### src/rtl/alu_fault_campaign_if.sv
// Control and result bundle between a campaign driver and the ALU stuck-at
// fault campaign engine.
interface alu_fault_campaign_if #(
    parameter int WIDTH        = 16,
    parameter int NUM_PATTERNS = 8
);
    localparam int FID_W = $clog2(4 * WIDTH);
    localparam int DP_W  = (NUM_PATTERNS > 1) ? $clog2(NUM_PATTERNS) : 1;
    localparam int CNT_W = $clog2(4 * WIDTH + 1);

    logic               start;
    logic               abort;
    logic [1:0]         alu_sel;
    logic [2*WIDTH-1:0] seed;
    logic               busy;
    logic               fault_valid;
    logic [FID_W-1:0]   fault_id;
    logic               fault_detected;
    logic [DP_W-1:0]    detect_pattern;
    logic [CNT_W-1:0]   detected_count;
    logic [CNT_W-1:0]   total_faults;
    logic               done;

    modport master (
        output start, abort, alu_sel, seed,
        input  busy, fault_valid, fault_id, fault_detected,
               detect_pattern, detected_count, total_faults, done
    );

    modport slave (
        input  start, abort, alu_sel, seed,
        output busy, fault_valid, fault_id, fault_detected,
               detect_pattern, detected_count, total_faults, done
    );
endinterface

### src/rtl/alu_fault_campaign.sv
// Self-running stuck-at fault campaign: every operand-pin fault is replayed
// over an LFSR pattern sequence against a golden ALU, with fault dropping.
module alu_fault_campaign #(
    parameter int                 WIDTH        = 16,
    parameter int                 NUM_PATTERNS = 8,
    parameter logic [2*WIDTH-1:0] LFSR_TAPS    = (2*WIDTH)'(32'h80200003)
) (
    input  logic                 clk,
    input  logic                 rst_n,
    alu_fault_campaign_if.slave  bus
);
    localparam int PW         = 2 * WIDTH;
    localparam int NUM_FAULTS = 4 * WIDTH;
    localparam int FID_W      = $clog2(NUM_FAULTS);
    localparam int DP_W       = (NUM_PATTERNS > 1) ? $clog2(NUM_PATTERNS) : 1;
    localparam int CNT_W      = $clog2(NUM_FAULTS + 1);
    localparam int IDX_W      = (WIDTH > 1) ? $clog2(WIDTH) : 1;

    localparam logic [FID_W-1:0] LAST_FID  = FID_W'(NUM_FAULTS - 1);
    localparam logic [FID_W-1:0] B_BASE    = FID_W'(2 * WIDTH);
    localparam logic [DP_W-1:0]  LAST_PIDX = DP_W'(NUM_PATTERNS - 1);
    localparam logic [CNT_W-1:0] TOTAL     = CNT_W'(NUM_FAULTS);

    typedef enum logic [2:0] {
        S_IDLE   = 3'd0,
        S_LOAD   = 3'd1,
        S_APPLY  = 3'd2,
        S_RECORD = 3'd3,
        S_DONE   = 3'd4
    } state_e;

    function automatic logic [WIDTH:0] alu_f(input logic [1:0]       op,
                                             input logic [WIDTH-1:0] a,
                                             input logic [WIDTH-1:0] b);
        logic [WIDTH:0] r;
        case (op)
            2'b00:   r = {1'b0, a} + {1'b0, b};
            2'b01:   r = {1'b0, a} + {1'b0, ~b} + {{WIDTH{1'b0}}, 1'b1};
            2'b10:   r = {1'b0, a & b};
            2'b11:   r = {1'b0, a | b};
            default: r = {(WIDTH+1){1'b0}};
        endcase
        return r;
    endfunction

    function automatic logic [PW-1:0] lfsr_step(input logic [PW-1:0] x);
        return {1'b0, x[PW-1:1]} ^ (x[0] ? LFSR_TAPS : {PW{1'b0}});
    endfunction

    state_e           state_q, state_d;
    logic [PW-1:0]    lfsr_q, lfsr_d;
    logic [PW-1:0]    seed_q, seed_d;
    logic [1:0]       sel_q, sel_d;
    logic [DP_W-1:0]  pidx_q, pidx_d;
    logic [FID_W-1:0] fid_cur_q, fid_cur_d;
    logic             busy_q, busy_d;
    logic             fault_valid_q, fault_valid_d;
    logic [FID_W-1:0] fault_id_q, fault_id_d;
    logic             fault_detected_q, fault_detected_d;
    logic [DP_W-1:0]  detect_pattern_q, detect_pattern_d;
    logic [CNT_W-1:0] detected_count_q, detected_count_d;
    logic             done_q, done_d;

    logic             op_s;
    logic             sv_s;
    logic [FID_W-1:0] rem_s;
    logic [IDX_W-1:0] idx_s;
    logic [WIDTH-1:0] a_s, b_s, a_f_s, b_f_s;
    logic             mismatch_s;

    // Decode the current fault id and build the golden and faulty operands.
    always_comb begin
        op_s  = (fid_cur_q >= B_BASE);
        rem_s = op_s ? (fid_cur_q - B_BASE) : fid_cur_q;
        idx_s = rem_s[IDX_W:1];
        sv_s  = fid_cur_q[0];
        a_s   = lfsr_q[WIDTH-1:0];
        b_s   = lfsr_q[PW-1:WIDTH];
        a_f_s = a_s;
        b_f_s = b_s;
        if (op_s) begin
            b_f_s[idx_s] = sv_s;
        end else begin
            a_f_s[idx_s] = sv_s;
        end
        mismatch_s = (alu_f(sel_q, a_s, b_s) != alu_f(sel_q, a_f_s, b_f_s));
    end

    // Next-state and next-output logic; abort overrides everything outside IDLE.
    always_comb begin
        state_d          = state_q;
        lfsr_d           = lfsr_q;
        seed_d           = seed_q;
        sel_d            = sel_q;
        pidx_d           = pidx_q;
        fid_cur_d        = fid_cur_q;
        busy_d           = busy_q;
        fault_valid_d    = 1'b0;
        fault_id_d       = fault_id_q;
        fault_detected_d = fault_detected_q;
        detect_pattern_d = detect_pattern_q;
        detected_count_d = detected_count_q;
        done_d           = 1'b0;
        if (bus.abort && (state_q != S_IDLE)) begin
            state_d = S_IDLE;
            busy_d  = 1'b0;
        end else begin
            case (state_q)
                S_IDLE: begin
                    if (bus.start && !bus.abort) begin
                        state_d          = S_LOAD;
                        busy_d           = 1'b1;
                        sel_d            = bus.alu_sel;
                        seed_d           = (bus.seed == {PW{1'b0}}) ? {PW{1'b1}} : bus.seed;
                        fid_cur_d        = {FID_W{1'b0}};
                        detected_count_d = {CNT_W{1'b0}};
                    end else begin
                        state_d = S_IDLE;
                    end
                end
                S_LOAD: begin
                    lfsr_d  = seed_q;
                    pidx_d  = {DP_W{1'b0}};
                    state_d = S_APPLY;
                end
                S_APPLY: begin
                    if (mismatch_s) begin
                        state_d          = S_RECORD;
                        fault_valid_d    = 1'b1;
                        fault_id_d       = fid_cur_q;
                        fault_detected_d = 1'b1;
                        detect_pattern_d = pidx_q;
                        detected_count_d = detected_count_q + CNT_W'(1);
                    end else if (pidx_q == LAST_PIDX) begin
                        state_d          = S_RECORD;
                        fault_valid_d    = 1'b1;
                        fault_id_d       = fid_cur_q;
                        fault_detected_d = 1'b0;
                        detect_pattern_d = {DP_W{1'b0}};
                    end else begin
                        lfsr_d = lfsr_step(lfsr_q);
                        pidx_d = pidx_q + DP_W'(1);
                    end
                end
                S_RECORD: begin
                    if (fid_cur_q == LAST_FID) begin
                        state_d = S_DONE;
                        done_d  = 1'b1;
                    end else begin
                        state_d   = S_LOAD;
                        fid_cur_d = fid_cur_q + FID_W'(1);
                    end
                end
                S_DONE: begin
                    state_d = S_IDLE;
                    busy_d  = 1'b0;
                end
                default: begin
                    state_d = S_IDLE;
                    busy_d  = 1'b0;
                end
            endcase
        end
    end

    // State, datapath and output registers.
    always_ff @(posedge clk or negedge rst_n) begin
        if (!rst_n) begin
            state_q          <= S_IDLE;
            lfsr_q           <= {PW{1'b1}};
            seed_q           <= {PW{1'b1}};
            sel_q            <= 2'b00;
            pidx_q           <= {DP_W{1'b0}};
            fid_cur_q        <= {FID_W{1'b0}};
            busy_q           <= 1'b0;
            fault_valid_q    <= 1'b0;
            fault_id_q       <= {FID_W{1'b0}};
            fault_detected_q <= 1'b0;
            detect_pattern_q <= {DP_W{1'b0}};
            detected_count_q <= {CNT_W{1'b0}};
            done_q           <= 1'b0;
        end else begin
            state_q          <= state_d;
            lfsr_q           <= lfsr_d;
            seed_q           <= seed_d;
            sel_q            <= sel_d;
            pidx_q           <= pidx_d;
            fid_cur_q        <= fid_cur_d;
            busy_q           <= busy_d;
            fault_valid_q    <= fault_valid_d;
            fault_id_q       <= fault_id_d;
            fault_detected_q <= fault_detected_d;
            detect_pattern_q <= detect_pattern_d;
            detected_count_q <= detected_count_d;
            done_q           <= done_d;
        end
    end

    assign bus.busy           = busy_q;
    assign bus.fault_valid    = fault_valid_q;
    assign bus.fault_id       = fault_id_q;
    assign bus.fault_detected = fault_detected_q;
    assign bus.detect_pattern = detect_pattern_q;
    assign bus.detected_count = detected_count_q;
    assign bus.total_faults   = TOTAL;
    assign bus.done           = done_q;
endmodule

### src/flat_wrapper.sv
// flat-port wrapper written by rule: the top's interface ports become plain ports
module alu_fault_campaign_flat 
#(
    parameter int                 WIDTH        = 16,
    parameter int                 NUM_PATTERNS = 8,
    parameter logic [2*WIDTH-1:0] LFSR_TAPS    = (2*WIDTH)'(32'h80200003)
)
  (clk, rst_n, bus_start, bus_abort, bus_alu_sel, bus_seed, bus_busy, bus_fault_valid, bus_fault_id, bus_fault_detected, bus_detect_pattern, bus_detected_count, bus_total_faults, bus_done);
  alu_fault_campaign_if #(.WIDTH(WIDTH), .NUM_PATTERNS(NUM_PATTERNS)) bus_i ();
  input  logic clk;
  input  logic rst_n;
  input wire logic [$bits(bus_i.start)-1:0] bus_start;
  input wire logic [$bits(bus_i.abort)-1:0] bus_abort;
  input wire logic [$bits(bus_i.alu_sel)-1:0] bus_alu_sel;
  input wire logic [$bits(bus_i.seed)-1:0] bus_seed;
  output wire logic [$bits(bus_i.busy)-1:0] bus_busy;
  output wire logic [$bits(bus_i.fault_valid)-1:0] bus_fault_valid;
  output wire logic [$bits(bus_i.fault_id)-1:0] bus_fault_id;
  output wire logic [$bits(bus_i.fault_detected)-1:0] bus_fault_detected;
  output wire logic [$bits(bus_i.detect_pattern)-1:0] bus_detect_pattern;
  output wire logic [$bits(bus_i.detected_count)-1:0] bus_detected_count;
  output wire logic [$bits(bus_i.total_faults)-1:0] bus_total_faults;
  output wire logic [$bits(bus_i.done)-1:0] bus_done;
  assign bus_i.start = bus_start;
  assign bus_i.abort = bus_abort;
  assign bus_i.alu_sel = bus_alu_sel;
  assign bus_i.seed = bus_seed;
  assign bus_busy = bus_i.busy;
  assign bus_fault_valid = bus_i.fault_valid;
  assign bus_fault_id = bus_i.fault_id;
  assign bus_fault_detected = bus_i.fault_detected;
  assign bus_detect_pattern = bus_i.detect_pattern;
  assign bus_detected_count = bus_i.detected_count;
  assign bus_total_faults = bus_i.total_faults;
  assign bus_done = bus_i.done;
  alu_fault_campaign #(.WIDTH(WIDTH), .NUM_PATTERNS(NUM_PATTERNS), .LFSR_TAPS(LFSR_TAPS)) u_core (.clk(clk), .rst_n(rst_n), .bus(bus_i));
endmodule
### config.mk
export PLATFORM = asap7
export DESIGN_NAME = alu_fault_campaign_flat
export DESIGN_NICKNAME = d
export VERILOG_FILES = /design/src/rtl/alu_fault_campaign_if.sv /design/src/rtl/alu_fault_campaign.sv /design/src/flat_wrapper.sv
export SDC_FILE = /design/constraint.sdc
export NUM_CORES = 1
export LEC_CHECK = 0
export BUFFER_PORTS_ARGS = -buffer_cell BUFx2_ASAP7_75t_R
export CAP_MARGIN = 20
export CELL_PAD_IN_SITES_DETAIL_PLACEMENT = 2
export CELL_PAD_IN_SITES_GLOBAL_PLACEMENT = 2
export CORE_UTILIZATION = 45
export CORNER = BC
export DETAILED_ROUTE_END_ITERATION = 10
export PLACE_DENSITY = 0.95
export SLEW_MARGIN = 30
export SYNTH_ARGS = -nofsm -noshare
export SYNTH_HDL_FRONTEND = slang
export SYNTH_SLANG_ARGS = --single-unit
export TNS_END_PERCENT = 1
### constraint.sdc
# times in ps, capacitances in fF
create_clock -name clk -period 1285 [get_ports clk]
set_input_delay 257 -clock clk [delete_from_list [all_inputs] [get_ports clk]]
set_output_delay 257 -clock clk [all_outputs]
set_load 3 [all_outputs]
==> flow_summary.toml, run 1 <==
[clock_tree]
clk_path_buf_depth = 2
numCtsBuffers = 9
clk_latency_ps = 51
holdBufCountCts = 0
htree_levels = 3
clock_sinks = 98
cts_tree = "done"
postCtsSetupBuffers = 0
cts-resized-gates = 0
clk_pin_slew_ps = 22
clk_root_buffer_cell = "BUFx4"

[grt]
grt_pass1_vias = 13836
grt_max_degree = 69
grt_pass1_wl_um = 7783
grt.total_usage_pct = 12.64
grt_overflow = 0

[sta]
slew_headroom_pct = 32.79
max_freq_mhz = 1369
finalWorstSetupSlack_ps = 554.5
clock_skew_ps = 3.913
rsz0062_at_grt = "no"
tightestPinTransition_ps = 215.1
finalCritPeriodShare_pct = 56.85
tns_ps = 0
hold_viol_final = 0
timing.hold.ws_ps = 38.73
finalMaxSlewViolations = 0
setup_viol = 0
finalCriticalPeriod_ps = 730.5

[power]
power_frac_clock_pct = 3.6
p_int_uw = 924.5
power_frac_comb_pct = 80.0
leakage_nw = 100.7
ir_worst_vdd_v = 0.002232
seq_power_share_pct = 16.4
totalPowerFinal_mw = 1.814
netSwitchingFraction_pct = 49.04
power_switching_uw = 889.7
p_per_area_nw_per_um2 = 10010

[drt]
vias = 14953
wirelength_um = 5169
m3_length_um = 2757
wl_per_cell_um = 3.187
wl_m2_um = 1830
drc = 0
drtAntennaViolNets = 0
drtPass1Iterations = 4
vias_per_cell = 9.219
highest_layer = "M5"
wl_m4_um = 492
dr.first_iter.drc_count = 553

[logic_synthesis]
synth_area_leaders = "DFFASRHQNx1 (21%), AO21x1 (5.4%), AND2x2 (4.7%)"
yosys.cell_types.count = 52
synthArstFlopShare_pct = 100.0
synth_common_cells = "INVx1 (117), BUFx2 (114), AO21x1 (109), DFFASRHQNx1 (98), AND2x2 (95)"
synthFlopType = "DFFASRHQNx1"
ys_warn_count = 1
ys_seq_elements = 98
postSynthAreaPerCell_um2 = 0.1236
yosysMostFrequentCell = "INVx1"
syn_inst = 1429
syn_area_um2 = 176.6
yosysSeqAreaShare_pct = 21.04
synth_top_area_share_pct = 21.04
synth_largest_area_cell = "DFFASRHQNx1"

[min_path]
hold_class = "reg -> reg"

[critical_path]
cp_top_family = "compound AO/OA/AOI/OAI gates"
cp-end-kind = "register"
worstPathMaxFanout = 36
critPathLaunchType = "register"
arrival_ps = 767
cp_common_cell = "AND4x1"
crit_type = "reg -> reg"
path_cells = "INVx2 > AND4x1 > OAI22x1 > AOI211x1 > OA211x2 > AO221x1 > AO21x1 > XNOR2x2 > AO32x1 > OR3x1 > AND4x1 > AND4x2 > AOI21x1 > BUFx10 > BUFx3 > OAI21x1"
critical_path.max_stage_delay_ps = 127
cp.buffers_inverters = 3
cpMaxStageDelayCell = "DFFASRHQNx1"
crit_required_ps = 1321

[floorplanning]
floorplan.rows = 73
die_h_um = 21.81
die_w_um = 21.81
top_level_ports = 65
core_um2 = 389.5
die_area_um2 = 475.7
initial_utilization_pct = 45.34

[cells_and_area]
fin_area_um2 = 181.2
utilization_pct = 46.52
area_growth_pct = 2.609
drive_gt1_share_pct = 31.71
n_antenna_cell = 0
final_nets = 1514
fin_cells = 1622

[flow_run]
drv_cap = 0

[placement]
dpl-instance-area_um2 = 179.6
placedCellCount = 1606
dp_worst_setup_slack_ps = 585.4
gp_congestion = 0.6120
port_buffers = 57
dp_hpwl_um = 3900

[outcome]
status = "completed"
registers in the layout, summed over array words and instances (netlist names):
register and flops:
u_core.bus.fault_valid 1, u_core.seed_q 32, u_core.lfsr_q 32, u_core.bus.fault_id 6
u_core.bus.fault_detected 1, u_core.fid_cur_q 6, u_core.bus.detected_count 7, u_core.bus.busy 1
u_core.sel_q 2, u_core.state_q 3, u_core.pidx_q 3, u_core.bus.done 1
u_core.bus.detect_pattern 3
final timing paths:
path / endpoint / slack, ps / depth (start not counted) / startpoint
min: u_core.seed_q[11]$_DFFE_PN1P_ / 39 / 1 / u_core.seed_q[11]$_DFFE_PN1P_
max reg2reg: u_core.lfsr_q[15]$_DFFE_PN1P_ / 555 / 16 / u_core.fid_cur_q[3]$_DFFE_PN0P_
min in group asynchronous: u_core.bus.detected_count[1]$_DFFE_PN0P_ / 218 / 1 / rst_n
max: u_core.lfsr_q[15]$_DFFE_PN1P_ / 555 / 16 / u_core.fid_cur_q[3]$_DFFE_PN0P_
min reg2reg: u_core.seed_q[11]$_DFFE_PN1P_ / 39 / 1 / u_core.seed_q[11]$_DFFE_PN1P_
max in group asynchronous: u_core.lfsr_q[9]$_DFFE_PN1P_ / 908 / 2 / rst_n
final cells by class:
type	instances	area, um2
clock inverters	4	0.3062
well taps	146	4.257
inverters	121	5.351
multi-input cells	1070	123.2
flip-flops and latches	98	37.15
repair buffers	66	5.074
tie cells	105	4.593
clock buffers	12	1.298
fillers	2509	208.3
worst register-to-register path: cells and delay by family (launching register included):
kind                      cells  stage delay, ps
AOI/OAI and AO/OA             8             269
xor gates and xnor gates      1              23
buffers and inverters         3             153
DFF                           1             127
and+or+nand+nor               4             145
placed cells by master, fill, tap and decap left out, types with 6 or more instances in the layout:
master / Yosys / layout
XNOR2x2: 39 / 39
AO21x1: 109 / 109
AND3x1: 55 / 54
TIELOx1: 1 / 6
TIEHIx1: 1 / 99
AO31x2: 6 / 6
AO221x1: 47 / 47
BUFx2: 114 / 58
XOR2x2: 28 / 28
AOI22x1: 50 / 50
OA21x2: 40 / 40
OR2x2: 35 / 35
AND5x1: 20 / 20
AOI211x1: 15 / 15
OAI22x1: 6 / 6
NOR2x1: 30 / 30
AO211x2: 11 / 11
OAI21x1: 58 / 58
OR3x1: 60 / 60
BUFx4: 0 / 9
OA211x2: 33 / 33
NAND3x1: 9 / 9
OR5x1: 13 / 13
NAND2x1: 68 / 68
AND2x2: 95 / 95
AND4x1: 34 / 34
MAJx2: 63 / 63
NOR3x1: 6 / 6
INVx1: 117 / 117
OA31x2: 8 / 8
OR4x1: 39 / 39
DFFASRHQNx1: 98 / 98
AO32x1: 16 / 16
AOI21x1: 30 / 30
AO22x1: 11 / 11
BUFx3: 16 / 9
cell families after synthesis:
family / after synthesis / share of synthesized area, %
and+or+nand+nor: 468 / 25.20
adders and majority gates: 68 / 5.259
AOI/OAI and AO/OA: 464 / 32.91
other: 2 / 0.04953
DFF: 98 / 21.04
buffers and inverters: 259 / 9.172
xor gates and xnor gates: 70 / 6.382
layer usage:
layer	global-route usage, %	up-vias
M6	0	0
M3	28.14	1056
M1	-	5219
M7	0	-
M4	2.397	86
M2	28.25	8592
M5	1.917	0
power groups by stage:
stage          clock network [mW]  registers [mW]  logic [mW]
2_1_floorplan                   0           0.219        1.37
3_3_place_gp                    0           0.293        1.40
3_5_place_dp                    0           0.298        1.43
4_1_cts                    0.0653           0.294        1.44
5_1_grt                    0.0686           0.301        1.50
6_report                   0.0654           0.298        1.45
No activity file was read; power rests on OpenSTA's default activity.
==> run 2, diff against run 1 <==
CORE_UTILIZATION = 38   (was 45)
PLACE_DENSITY = 0.87   (was 0.95)
clock period = 630 ps   (was 1285 ps; I/O delays follow)
==> run 2 against run 1 <==
Net effect: sequential cell count did not move; total power rose by 110%; worst setup slack got worse by 490 ps; non-clock buffer count rose by 15; cell area rose by 1.7%; clock power rose to 2.8 times the previous value; clock skew rose by 0.73 ps; critical path depth fell by 2; sequential share of layout area fell by 0.34 points.
==> flow_summary.toml, run 2 (same netlist as run 1, synthesis figures left out) <==
[clock_tree]
holdBufCountCts = 0
htree_levels = 3
numCtsBuffers = 9
clk_root_buffer_cell = "BUFx8"
clock_sinks = 98
cts_tree = "done"
postCtsSetupBuffers = 0
clk_latency_ps = 45
clk_path_buf_depth = 2
cts-resized-gates = 0
clk_pin_slew_ps = 14

[grt]
grt.total_usage_pct = 10.58
grt_max_degree = 69
grt_overflow = 0
grt_pass1_vias = 13506
grt_pass1_wl_um = 7588

[cells_and_area]
n_antenna_cell = 0
layout_commonest_cell = "INVx1"
nFillCells = 2785
drive_gt1_share_pct = 32.33
final_cell_mix = "INVx1 (117), AO21x1 (109), TIEHIx1 (99)"
utilization_pct = 40.20
final_nets = 1529
fin_cells = 1649
area_growth_pct = 4.350

[power]
ir_worst_vdd_v = 0.003882
leakage_nw = 103.7
p_per_area_nw_per_um2 = 20310

[sta]
setup_viol = 0
hold_viol_final = 0
slew_headroom_pct = 42.26
max_freq_mhz = 1780
finalMaxSlewViolations = 0
rsz0062_at_grt = "no"
tns_ps = 0
finalCriticalPeriod_ps = 561.9
finalCritPeriodShare_pct = 89.19
tightestPinTransition_ps = 184.8
clock_skew_ps = 4.648

[drt]
wl_m2_um = 1921
wl_m4_um = 469
wirelength_um = 5014
drtAntennaViolNets = 0
drc = 0
dr.first_iter.drc_count = 571
vias = 14675
vias_per_cell = 8.899
highest_layer = "M6"
m3_length_um = 2549
drtPass1Iterations = 4
wl_per_cell_um = 3.041

[critical_path]
crit_required_ps = 661
cp-end-kind = "register"
critPathLaunchType = "register"
crit_type = "reg -> reg"
arrival_ps = 593
worstPathMaxFanout = 39

[placement]
dp_hpwl_um = 3787
gp_congestion = 0.6301
placedCellCount = 1633
port_buffers = 57

[floorplanning]
die_area_um2 = 555.0
initial_utilization_pct = 38.53
core_um2 = 458.4
die_w_um = 23.56
die_h_um = 23.56
floorplan.rows = 79
top_level_ports = 65

[flow_run]
drv_cap = 0

[min_path]
hold_class = "reg -> reg"

[outcome]
status = "completed"
==> run 2: cell types whose count changed in the layout (fill, tap and decap cells not counted), sizes merged <==
cell | previous run | this run
BUF | 78 | 93
==> run 2: final timing paths <==
check,start,end,slack [ps],cells after the start
min reg2reg,u_core.seed_q[31]$_DFFE_PN1P_,u_core.seed_q[31]$_DFFE_PN1P_,39,1
min,u_core.seed_q[31]$_DFFE_PN1P_,u_core.seed_q[31]$_DFFE_PN1P_,39,1
max reg2reg,u_core.fid_cur_q[5]$_DFFE_PN0P_,u_core.bus.fault_detected$_DFFE_PN0P_,68,14
max,u_core.fid_cur_q[5]$_DFFE_PN0P_,u_core.bus.fault_detected$_DFFE_PN0P_,68,14
min in group asynchronous,rst_n,u_core.lfsr_q[16]$_DFFE_PN1P_,93,2
max in group asynchronous,rst_n,u_core.lfsr_q[3]$_DFFE_PN1P_,446,3
==> run 2: worst max-delay path, cell delays in order, from the launching register on <==
cell and delay [ps]:
DFFASRHQNx1 70, BUFx3 44, OR5x1 43, OAI22x1 19, AOI211x1 45, OA211x2 47, AO221x1 28, AO21x1 21
XNOR2x2 24, AO32x1 22, OR3x1 13, AND4x1 26, AND5x2 39, AO21x1 50, AO32x2 37
==> run 2: through the flow <==
stage / setup WS [ps] / hold slack [ps] / area, um2 / total power [mW]
after detailed placement: 70.43 / 38.66 / 181.7 / 3.535
after floorplan: 157.4 / 37.14 / 181.1 / 3.232
after global routing: 48.96 / 39.81 / 184.3 / 3.866
final: 68.09 / 38.95 / 184.3 / 3.742
after global placement: 78.77 / 38.24 / 181.1 / 3.484
after CTS: 67.80 / 38.87 / 184.3 / 3.722
==> run 2: power breakdown <==
group / leakage (nW) / internal, mW / switching, mW
logic: 90.1 / 1.47 / 1.49
registers: 11.3 / 0.370 / 0.230
clock network: 2.24 / 0.0971 / 0.0878
total: 104 / 1.94 / 1.80
==> run 2: cell type report <==
class                           count  area [um2]  share of cell area (%)
Timing Repair Buffer               81       6.853                   3.718
Sequential cell                    98       37.15                   20.16
Clock inverter                      4      0.3499                  0.1899
Tie cell                          105       4.593                   2.492
Inverter                          121       5.351                   2.903
Clock buffer                       12       2.216                   1.203
Tap cell                          158       4.607                   2.500
Multi-Input combinational cell   1070       123.2                   66.84
==> run 2: metal layers <==
layer	up-vias	track usage, %
M7	-	0
M6	0	0
M5	2	1.559
M4	72	2.198
M3	938	22.19
M2	8417	25.31
M1	5246	-
==> run 3, diff against run 2 <==
CORE_ASPECT_RATIO = 1.4   (was not set)
==> run 3 against run 2 <==
Net effect: first-iteration DRC count shrank 33%; worst hold slack worse by 0.27 ps; register-to-register slack got worse by 14 ps; total power decreased by 0.76%; maximum frequency fell by 2.5%; sequential power decreased by 2%; largest power group unchanged; clock-buffer cell count is 1 lower; sequential share of layout area is 0.084 points lower; die area rose by 0.22%; largest cell class unchanged; via count shrank 1.7%.
==> flow_summary.toml, run 3 (same netlist as run 1, synthesis figures left out) <==
[outcome]
status = "completed"

[grt]
grt_overflow = 0
grt_max_degree = 69
grt_pass1_vias = 13670
grt.total_usage_pct = 10.61
grt_pass1_wl_um = 7573

[placement]
dp_worst_setup_slack_ps = 61.85
gp_congestion = 0.5706
dp_hpwl_um = 3826
port_buffers = 57

[sta]
rsz0062_at_grt = "no"
setup_viol = 0
clock_skew_ps = 5.033
finalCriticalPeriod_ps = 576.4
tightestPinTransition_ps = 185.3
tns_ps = 0
slew_headroom_pct = 42.10
finalWorstSetupSlack_ps = 53.61
finalMaxSlewViolations = 0
max_freq_mhz = 1735
hold_viol_final = 0
finalCritPeriodShare_pct = 91.49

[power]
leakage_nw = 102.9
p_per_area_nw_per_um2 = 20070
ir_worst_vdd_v = 0.003982
totalPowerFinal_mw = 3.714

[drt]
drtPass1Iterations = 4
wl_per_cell_um = 2.990
dr.first_iter.drc_count = 380
vias = 14419
drc = 0
wirelength_um = 5015
vias_per_cell = 8.598
drtAntennaViolNets = 0

[clock_tree]
clk_latency_ps = 45
clk_root_buffer_cell = "BUFx8"
clock_sinks = 98
holdBufCountCts = 0
cts-resized-gates = 0
cts_tree = "done"
clk_path_buf_depth = 2
clk_pin_slew_ps = 17
postCtsSetupBuffers = 0
numCtsBuffers = 9
htree_levels = 3

[critical_path]
cp-end-kind = "register"
worstPathMaxFanout = 18
crit_type = "reg -> reg"
rrSetupSlack_ps = 54
arrival_ps = 608
critPathLaunchType = "register"
crit_required_ps = 662

[cells_and_area]
final_nets = 1527
final_cell_mix = "INVx1 (117), AO21x1 (109), TIEHIx1 (99)"
layout_commonest_cell = "INVx1"
n_antenna_cell = 0
area_growth_pct = 4.788
utilization_pct = 40.19
drive_gt1_share_pct = 32.24

[floorplanning]
core_um2 = 460.5
die_w_um = 20.22
die_h_um = 27.51
die_area_um2 = 556.2
floorplan.rows = 94
top_level_ports = 65
initial_utilization_pct = 38.35

[flow_run]
drv_cap = 0

[min_path]
hold_class = "reg -> reg"
[run 3: critical path, stage by stage (launching register included)]
cell and delay, ps:
DFFASRHQNx1 66, INVx1 55, OA31x2 36, OR2x2 21, INVx1 19, FAx1 22
INVx1 17, NAND3x1 19, AO211x2 29, AND2x2 15, XNOR2x2 20, AO221x1 19
XNOR2x2 25, OR5x1 37, AOI211x1 23, AND5x2 43, AO21x1 51, AO32x2 36
[run 3: stage by stage]
step | instance area [um2] | hold WS (ps) | cells
2_1_floorplan | 181.1 | 37.14 | 1532
3_3_place_gp | 182.1 | 38.31 | 1661
3_5_place_dp | 182.1 | 38.73 | 1661
4_1_cts | 185.1 | 38.86 | 1677
5_1_grt | 185.1 | 39.39 | 1677
6_report | 185.1 | 38.67 | 1677
[run 3: worst paths after layout]
check	from	end	cells after the start
worst max-delay path	u_core.fid_cur_q[2]$_DFFE_PN0P_	u_core.bus.fault_detected$_DFFE_PN0P_	17
worst min-delay path	u_core.seed_q[5]$_DFFE_PN1P_	u_core.seed_q[5]$_DFFE_PN1P_	1
worst max register to register	u_core.fid_cur_q[2]$_DFFE_PN0P_	u_core.bus.fault_detected$_DFFE_PN0P_	17
worst min register to register	u_core.seed_q[5]$_DFFE_PN1P_	u_core.seed_q[5]$_DFFE_PN1P_	1
max in group asynchronous	rst_n	u_core.lfsr_q[28]$_DFFE_PN1P_	2
min in group asynchronous	rst_n	u_core.bus.detect_pattern[2]$_DFFE_PN0P_	1
[run 3: final cells by class]
class,count,area [um2]
Fill cell,2816,275.4
Multi-Input combinational cell,1070,123.2
Sequential cell,98,37.15
Timing Repair Buffer,79,6.328
Tap cell,188,5.482
Inverter,121,5.351
Tie cell,105,4.593
Clock buffer,11,1.823
Clock inverter,5,1.166
[run 3: where the power goes]
group | switching (mW) | leakage, nW | internal [mW]
Combinational | 1.48 | 89.6 | 1.47
Clock | 0.0931 | 2.00 | 0.0808
Sequential | 0.217 | 11.3 | 0.370
[run 3: metal layers]
| metal | GRT usage, % | up-vias | wire, um |
|---|---|---|---|
| M2 | 21.32 | 8399 | 1691 |
| M4 | 1.902 | 60 | 353 |
| M6 | 0 | 0 | 0 |
| M5 | 2.302 | 0 | 118 |
| M1 | - | 5244 | - |
| M3 | 25.20 | 716 | 2851 |
| M7 | 0 | - | 0 |
